===== config.mk =====
export PLATFORM = ihp-sg13g2
export DESIGN_NAME = c64_bus_initiator
export DESIGN_NICKNAME = d
export VERILOG_FILES = /design/src/rtl/c64_bus_pkg.sv /design/src/rtl/c64_phi2_gen.sv /design/src/rtl/c64_bus_initiator.sv
export SDC_FILE = /design/constraint.sdc
export NUM_CORES = 1
export LEC_CHECK = 0
export ABC_AREA = 1
export BUFFER_PORTS_ARGS = -buffer_cell sg13g2_buf_2
export CORE_AREA = 22 22 105 108
export CTS_CLUSTER_DIAMETER = 80
export CTS_CLUSTER_SIZE = 4
export DETAILED_ROUTE_END_ITERATION = 16
export DIE_AREA = 0 0 127 130
export GPL_TIMING_DRIVEN = 0
export PLACE_DENSITY = 0.91
export SYNTH_ARGS = -nofsm -noshare
export SYNTH_HDL_FRONTEND = slang
export SYNTH_SLANG_ARGS = --single-unit

===== constraint.sdc =====
create_clock -name DotClk -period 3.2 [get_ports DotClk]
set_clock_uncertainty 0.1 [all_clocks]
set_input_delay 0.16 -clock DotClk [delete_from_list [all_inputs] [get_ports DotClk]]
set_output_delay 0.16 -clock DotClk [all_outputs]
set_load 0.02 [all_outputs]

===== src/rtl/c64_bus_pkg.sv =====
// Shared types and phase constants for the C64 cartridge-port bus initiator.
package c64_bus_pkg;

  typedef enum logic [1:0] {
    SPACE_IO1  = 2'd0,
    SPACE_IO2  = 2'd1,
    SPACE_ROML = 2'd2,
    SPACE_ROMH = 2'd3
  } space_e;

  localparam logic [2:0] PH_STROBE_ON = 3'd1;
  localparam logic [2:0] PH_DATA_ON   = 3'd4;
  localparam logic [2:0] PH_LAST      = 3'd7;

  typedef logic [0:0] state_t;
  localparam state_t ST_IDLE   = 1'b0;
  localparam state_t ST_ACTIVE = 1'b1;

endpackage


===== src/rtl/c64_phi2_gen.sv =====
// Eight-phase DotClk divider: Ph counter, PHI2 = Ph[2] and a last-phase flag.
module c64_phi2_gen
  import c64_bus_pkg::*;
(
  input  logic       clk_i,
  input  logic       rst_i,
  output logic [2:0] ph_o,
  output logic       ph_last_o,
  output logic       phi2_o
);

  logic [2:0] ph_q;
  logic [2:0] ph_d;

  assign ph_d = ph_q + 3'd1;

  always_ff @(posedge clk_i) begin
    if (rst_i) begin
      ph_q <= 3'd0;
    end else begin
      ph_q <= ph_d;
    end
  end

  assign ph_o      = ph_q;
  assign ph_last_o = (ph_q == PH_LAST);
  assign phi2_o    = ph_q[2];

endmodule


===== src/rtl/c64_bus_initiator.sv =====
// Request/response front end driving one C64 bus cycle per PHI2 period.
// Optional C64_BA_WAIT_EN: hold off acceptance while BA is low at Ph7.
//   state     | meaning
//   ST_IDLE   | no cycle in this window, strobes high
//   ST_ACTIVE | accepted cycle occupies this Ph0..Ph7 window
module c64_bus_initiator
  import c64_bus_pkg::*;
(
  input  logic        DotClk,
  input  logic        RES,
  input  logic        req_valid,
  output logic        req_ready,
  input  logic [15:0] req_addr,
  input  logic        req_we,
  input  logic [7:0]  req_wdata,
  input  logic [1:0]  req_space,
  output logic        rsp_valid,
  output logic [7:0]  rsp_rdata,
  output logic        PHI2,
  output logic [15:0] A,
  output logic        nWE,
  output logic        nIO1,
  output logic        nIO2,
  output logic        nROML,
  output logic        nROMH,
  output logic [7:0]  D_out,
  output logic        D_oe,
  input  logic [7:0]  D_in,
  input  logic        BA
);

  logic [2:0] ph;
  logic       ph_last;

  c64_phi2_gen u_phi2_gen (
    .clk_i     (DotClk),
    .rst_i     (RES),
    .ph_o      (ph),
    .ph_last_o (ph_last),
    .phi2_o    (PHI2)
  );

  state_t      state_q, state_d;
  logic [15:0] addr_q, addr_d;
  logic        we_q, we_d;
  logic [7:0]  wdata_q, wdata_d;
  space_e      space_q, space_d;
  logic        rsp_valid_q, rsp_valid_d;
  logic [7:0]  rsp_rdata_q, rsp_rdata_d;
  logic        accept;

`ifdef C64_BA_WAIT_EN
  assign req_ready = ph_last && !RES && BA;
`else
  logic unused_ba;
  assign unused_ba = BA;
  assign req_ready = ph_last && !RES;
`endif

  assign accept = req_valid && req_ready;

  always_comb begin
    state_d     = state_q;
    addr_d      = addr_q;
    we_d        = we_q;
    wdata_d     = wdata_q;
    space_d     = space_q;
    rsp_valid_d = 1'b0;
    rsp_rdata_d = rsp_rdata_q;
    if (ph_last) begin
      state_d = accept ? ST_ACTIVE : ST_IDLE;
      // completion: read data is sampled on the edge that closes Ph7
      if (state_q == ST_ACTIVE) begin
        rsp_valid_d = 1'b1;
        rsp_rdata_d = we_q ? 8'h00 : D_in;
      end
    end
    if (accept) begin
      addr_d  = req_addr;
      we_d    = req_we;
      wdata_d = req_wdata;
      space_d = space_e'(req_space);
    end
  end

  always_ff @(posedge DotClk) begin
    if (RES) begin
      state_q     <= ST_IDLE;
      addr_q      <= 16'h0000;
      we_q        <= 1'b0;
      wdata_q     <= 8'h00;
      space_q     <= SPACE_IO1;
      rsp_valid_q <= 1'b0;
      rsp_rdata_q <= 8'h00;
    end else begin
      state_q     <= state_d;
      addr_q      <= addr_d;
      we_q        <= we_d;
      wdata_q     <= wdata_d;
      space_q     <= space_d;
      rsp_valid_q <= rsp_valid_d;
      rsp_rdata_q <= rsp_rdata_d;
    end
  end

  logic strobe_on;
  logic data_on;

  assign strobe_on = (state_q == ST_ACTIVE) && (ph >= PH_STROBE_ON);
  assign data_on   = (state_q == ST_ACTIVE) && we_q && (ph >= PH_DATA_ON);

  assign nIO1  = !(strobe_on && (space_q == SPACE_IO1));
  assign nIO2  = !(strobe_on && (space_q == SPACE_IO2));
  assign nROML = !(strobe_on && (space_q == SPACE_ROML));
  assign nROMH = !(strobe_on && (space_q == SPACE_ROMH));
  assign nWE   = !(strobe_on && we_q);
  assign D_oe  = data_on;
  assign D_out = data_on ? wdata_q : 8'h00;
  assign A     = addr_q;

  assign rsp_valid = rsp_valid_q;
  assign rsp_rdata = rsp_rdata_q;

endmodule

==> impl_metrics.toml, run 1 <==
[final_layout]
drive_gt1_share_pct = 24.49
multi_input_area_um2 = 1439
nets = 437
most-common-layout-cells = "buf_2 (82), nand2_1 (72), dfrbpq_1 (40), tiehi (40), nand3_1 (40)"
diodes = 0
layout_commonest_cell = "buf_2"
n_fill_cell = 338
ff_latch_area_um2 = 1960
fin_area_um2 = 5030
flow.area_growth_from_synthesis_pct = 38.60

[pwr]
power.switching_mw = 0.1344
seqPwrFrac_pct = 72.2
p_clk_share_pct = 22.3
internal_power_mw = 0.8073
p_per_area_nw_per_um2 = 187.3
switching_share_pct = 14.27
p_leak_nw = 142.4
ir_drop_mv = 1.952
pwr-share-comb_pct = 5.5

[sta]
setup_viol_count_final = 0
min_period_ns = 1.411
tns_ns = 0
relSlewSlack_pct = 85.37
drv_fanout = 0
rsz0062_at_grt = "no"
fmax_mhz = 708.9
whs_ns = 0.008795
hold_viol_final = 0
tightest_slew_ns = 0.3669
drv_slew = 0
fin_crit_sh_pct = 44.08

[yosys]
yosys_warnings = 1
ys_ff_latch = 40
ys_seq_area_share_pct = 54.00
synthDistinctLibCells = 18
avgSynthCellArea_um2 = 14.81
syn_area_um2 = 3629
syn_inst = 245
ys.flop_type = "dfrbpq_1"

[clock_tree]
ctsHoldBuffers = 8
worstSkewPairLatency_ns = 0.23
cts_setup_buffers = 0
cts_root_buffer = "buf_4"
cts_tree = "built"
cts_buffer_depth = 2
cts.sinks = 40
cts.repair.resized = 0
path_clk_slew_ns = 0.04
cts.htree.levels = 3
cts_buffers = 9

[floorplanning]
ioPinCount = 80
die_w_um = 127
core_um2 = 6866
rows = 22
die_h_um = 130
die_area_um2 = 16510
start_util_pct = 52.85
taps = 0

[place]
gp_congestion = 0.5316
place_area_um2 = 4719
numPortBuffers = 77
dp_hpwl_mm = 6.952

[critical_path]
reg2reg_slack_ns = 1.82
critical-path-slowest-cell = "buf_1"
cp_top_family = "buffers and inverters"
crit_chain = "nand2_2, nor3_2, buf_1, buf_8, buf_2"
cp.buffers_inverters = 3
worstPathRequired_ns = 2.94
criticalPathCategory = "reg -> out"
crit_fanout = 8
crit_path_start_kind = "register"
worstPathArrival_ns = 1.15
slowest_delay_ns = 0.23
critPathCaptureType = "output port"

[grt]
grt_pass1_wl_mm = 12.98
grt_max_degree = 9
antenna_found_initial = 0
grt_pass1_vias = 1926
track_usage_pct = 7.249
grt-ovfl-total = 0

[flow_run]
max_cap_viol_count = 0

[detailed_routing]
drtIter0Drc = 116
route.detailed.drc = 0
ant_nets = 0
routedWlPerCell_um = 21.76
vias_per_cell = 4.866
wirelength_mm = 8.616
dr.pass1.iters = 4
vias = 1927

[worst_hold_path]
hold_class = "in -> reg"

[run_status]
status = "finished, final reports clean"
==> per-stage QoR <==
stage | std cells | worst slack (ns) | total power [mW] | utilization, %
2_1_floorplan | 284 | 1.935 | 0.7071 | -
3_3_place_gp | 361 | 2.000 | 0.7259 | 67.15
3_5_place_dp | 376 | 1.671 | 0.7295 | 68.74
4_1_cts | 393 | 1.776 | 0.9444 | 72.54
5_1_grt | 396 | 1.688 | 0.9705 | 73.26
6_report | 396 | 1.789 | 0.9419 | 73.26
==> kinds of logic (layout without fill, tap and decap cells) <==
logic type	Yosys count	after routing	synth area share [%]
compound gates	4	4	1.000
buf+inv	28	140	6.150
flops	40	40	54.00
other cells	1	40	0.2000
simple gates	172	172	38.65
==> flip-flops by register name, summed over array words and instances, names as in the netlist <==
| name | count |
|---|---|
| state_q | 1 |
| space_q | 2 |
| wdata_q | 8 |
| rsp_valid | 1 |
| rsp_rdata | 8 |
| A | 16 |
| u_phi2_gen.ph_o | 3 |
| we_q | 1 |
==> synth_stat cells (2+ instances only) <==
cell type,number,area [µm²]
nand2_1,72,522.5
dfrbpq_1,40,1960
nand3_1,40,362.9
nor2b_1,30,272.2
nor2_1,22,159.7
inv_1,16,87.09
buf_2,5,45.36
buf_1,4,29.03
nor3_1,3,27.22
a21oi_1,2,18.14
buf_8,2,47.17
nand2b_1,2,18.14
o21ai_1,2,18.14
==> worst reg2reg max path, stage by stage, from the launching register on <==
cell      delay, ns
dfrbpq_1       0.21
nand2_2        0.12
nor3_2         0.15
buf_1          0.23
buf_8          0.13
buf_1          0.15
nand3_1        0.12
nand2_1        0.06
==> worst paths after layout <==
| check | from | cells after the start | end |
|---|---|---|---|
| worst min register to register | u_phi2_gen.ph_o[0] | 1 | u_phi2_gen.ph_o[0] |
| worst min-delay path | req_addr[2] | 3 | A[2] |
| worst max register to register | u_phi2_gen.ph_o[0] | 7 | A[5] |
| worst max-delay path | u_phi2_gen.ph_o[0] | 5 | req_ready |
==> layout make-up <==
| cell class | instances | share of cell area, % |
|---|---|---|
| Buffer | 12 | 2.706 |
| Inverter | 16 | 1.732 |
| Timing Repair Buffer | 103 | 19.62 |
| Multi-Input combinational cell | 176 | 28.61 |
| Sequential cell | 40 | 38.96 |
| Tie cell | 40 | 5.772 |
| Clock buffer | 9 | 2.597 |
==> routing by layer <==
layer	GRT usage, %	vias to the layer above	routed length [µm]
Metal1	-	1062	-
Metal2	19.05	838	4785
Metal3	10.83	27	3669
Metal4	0	0	161
Metal5	0	-	0
==> power by group through the flow <==
stage | clock network (mW) | registers (mW) | logic (mW)
finish | 0.210 | 0.680 | 0.0516
global route | 0.235 | 0.679 | 0.0565
CTS | 0.217 | 0.680 | 0.0475
detailed placement | 0 | 0.688 | 0.0413
global placement | 0 | 0.688 | 0.0379
floorplan | 0 | 0.688 | 0.0186
No activity file was read; power rests on OpenSTA's default activity.
==> run 2, diff against run 1 <==
--- a/config.mk
+++ b/config.mk
@@ -7,13 +7,13 @@
 export LEC_CHECK = 0
 export ABC_AREA = 1
 export BUFFER_PORTS_ARGS = -buffer_cell sg13g2_buf_2
-export CORE_AREA = 22 22 105 108
+export CORE_AREA = 22 22 112 115
 export CTS_CLUSTER_DIAMETER = 80
 export CTS_CLUSTER_SIZE = 4
 export DETAILED_ROUTE_END_ITERATION = 16
-export DIE_AREA = 0 0 127 130
+export DIE_AREA = 0 0 134 137
 export GPL_TIMING_DRIVEN = 0
-export PLACE_DENSITY = 0.91
+export PLACE_DENSITY = 0.83
 export SYNTH_ARGS = -nofsm -noshare
 export SYNTH_HDL_FRONTEND = slang
 export SYNTH_SLANG_ARGS = --single-unit
==> constraint.sdc (replaced) <==
create_clock -name DotClk -period 1.15 [get_ports DotClk]
set_clock_uncertainty 0.1 [all_clocks]
set_input_delay 0.0575 -clock DotClk [delete_from_list [all_inputs] [get_ports DotClk]]
set_output_delay 0.0575 -clock DotClk [all_outputs]
set_load 0.02 [all_outputs]
==> impl_metrics.toml, run 2 (same netlist as run 1, synthesis figures left out) <==
[sta]
whs_ns = 0.02135
setup_slack_ns = 0.07094
fin_crit_sh_pct = 93.83
relSlewSlack_pct = 91.78
min_period_ns = 1.079
tns_ns = 0
drv_fanout = 0
tightest_slew_ns = 0.2061
setup_viol_count_final = 0
hold_viol_final = 0
fmax_mhz = 926.7
drv_slew = 0

[final_layout]
fin_cells = 435
flow.area_growth_from_synthesis_pct = 57.50
largest_reg_flops = 16
fin_area_um2 = 5715
drive_gt1_share_pct = 26.67
n_fill_cell = 378
most-common-layout-cells = "buf_2 (81), nand2_1 (72), tiehi (40), nand3_1 (40)"
nets = 476
diodes = 0
fin_util_pct = 70.19
layout_commonest_cell = "buf_2"

[floorplanning]
ioPinCount = 80
taps = 0
die_w_um = 134
rows = 24
die_h_um = 137
start_util_pct = 44.56
core_um2 = 8143
die_area_um2 = 18360

[critical_path]
worstPathRequired_ns = 0.99
reg2reg_slack_ns = 0.07
criticalPathCategory = "reg -> out"
crit_fanout = 7
worstPathArrival_ns = 0.92
critPathCaptureType = "output port"
crit_path_start_kind = "register"

[grt]
grt_pass1_vias = 2072
grt_max_degree = 9
antenna_found_initial = 0
grt_pass1_wl_mm = 14.28
track_usage_pct = 7.160
grt-ovfl-total = 0

[clock_tree]
cts_buffer_depth = 2
cts_root_buffer = "buf_4"
path_clk_slew_ns = 0.05
cts.sinks = 40
cts.htree.levels = 3
cts_buffers = 9
cts_tree = "built"
worstSkewPairLatency_ns = 0.23

[detailed_routing]
vias = 2110
vias_per_cell = 4.851
routedWlPerCell_um = 22.18
drtIter0Drc = 101
ant_nets = 0
dr.pass1.iters = 4
route.detailed.drc = 0
wirelength_mm = 9.648

[place]
dp_hpwl_mm = 6.880
place_area_um2 = 4727
numPortBuffers = 77
place_ws_ns = -0.2928
dp_cells = 376
gp_congestion = 0.5277

[pwr]
p_per_area_nw_per_um2 = 472.9
ir_drop_mv = 6.180
switching_share_pct = 15.04
seqPwrFrac_pct = 70.1
pwr-share-comb_pct = 7.5
internal_power_mw = 2.296
p_leak_nw = 195.3
power.switching_mw = 0.4065
p_total_mw = 2.703
p_clk_share_pct = 22.4

[flow_run]
max_cap_viol_count = 0

[run_status]
status = "finished, final reports clean"

[worst_hold_path]
hold_class = "in -> reg"
## run 2: path summary, 6_finish.rpt
check / cells past startpoint / start / to
worst max-delay path: 5 / u_phi2_gen.ph_o[0] / req_ready
worst max register to register: 7 / u_phi2_gen.ph_o[0] / rsp_rdata[6]
worst min-delay path: 5 / RES / we_q
worst min register to register: 2 / u_phi2_gen.ph_o[0] / u_phi2_gen.ph_o[0]
## run 2: metal layers
metal	routed length (µm)	global-route usage [%]
Metal2	5492	18.78
Metal5	0	0
Metal3	3941	10.61
Metal4	213	0.1757
## run 2: area by class of cell
type / instances / area (µm²) / area share (%)
Timing Repair Buffer: 142 / 1600 / 28.00
Multi-Input combinational cell: 176 / 1459 / 25.52
Buffer: 12 / 165.1 / 2.889
Tie cell: 40 / 290.3 / 5.079
Inverter: 16 / 101.6 / 1.778
Sequential cell: 40 / 1969 / 34.44
Clock buffer: 9 / 130.6 / 2.286
## run 2: critical path, cell delays in order, from the launching register on
cell and delay, ns:
dfrbpq_2 0.20, nand2_2 0.08, nor3_2 0.13, buf_8 0.12
buf_8 0.07, buf_2 0.10
## run 2: power groups by stage
| stage | Sequential [mW] | Clock [mW] | Combinational (mW) |
|---|---|---|---|
| after detailed placement | 1.91 | 0 | 0.116 |
| after floorplan | 1.92 | 0 | 0.0520 |
| final | 1.89 | 0.607 | 0.202 |
| after global placement | 1.91 | 0 | 0.107 |
| after CTS | 1.89 | 0.615 | 0.194 |
| after global routing | 1.89 | 0.672 | 0.218 |
## run 2: what timing repair did
action | CTS | global route
setup buffers | 6 | 9
hold buffers | 35 | 0
pin swaps | 2 | 6
resized for setup | 17 | 17
endpoints found under the setup margin | 33 | 36
endpoints found under the hold margin | 33 | 0
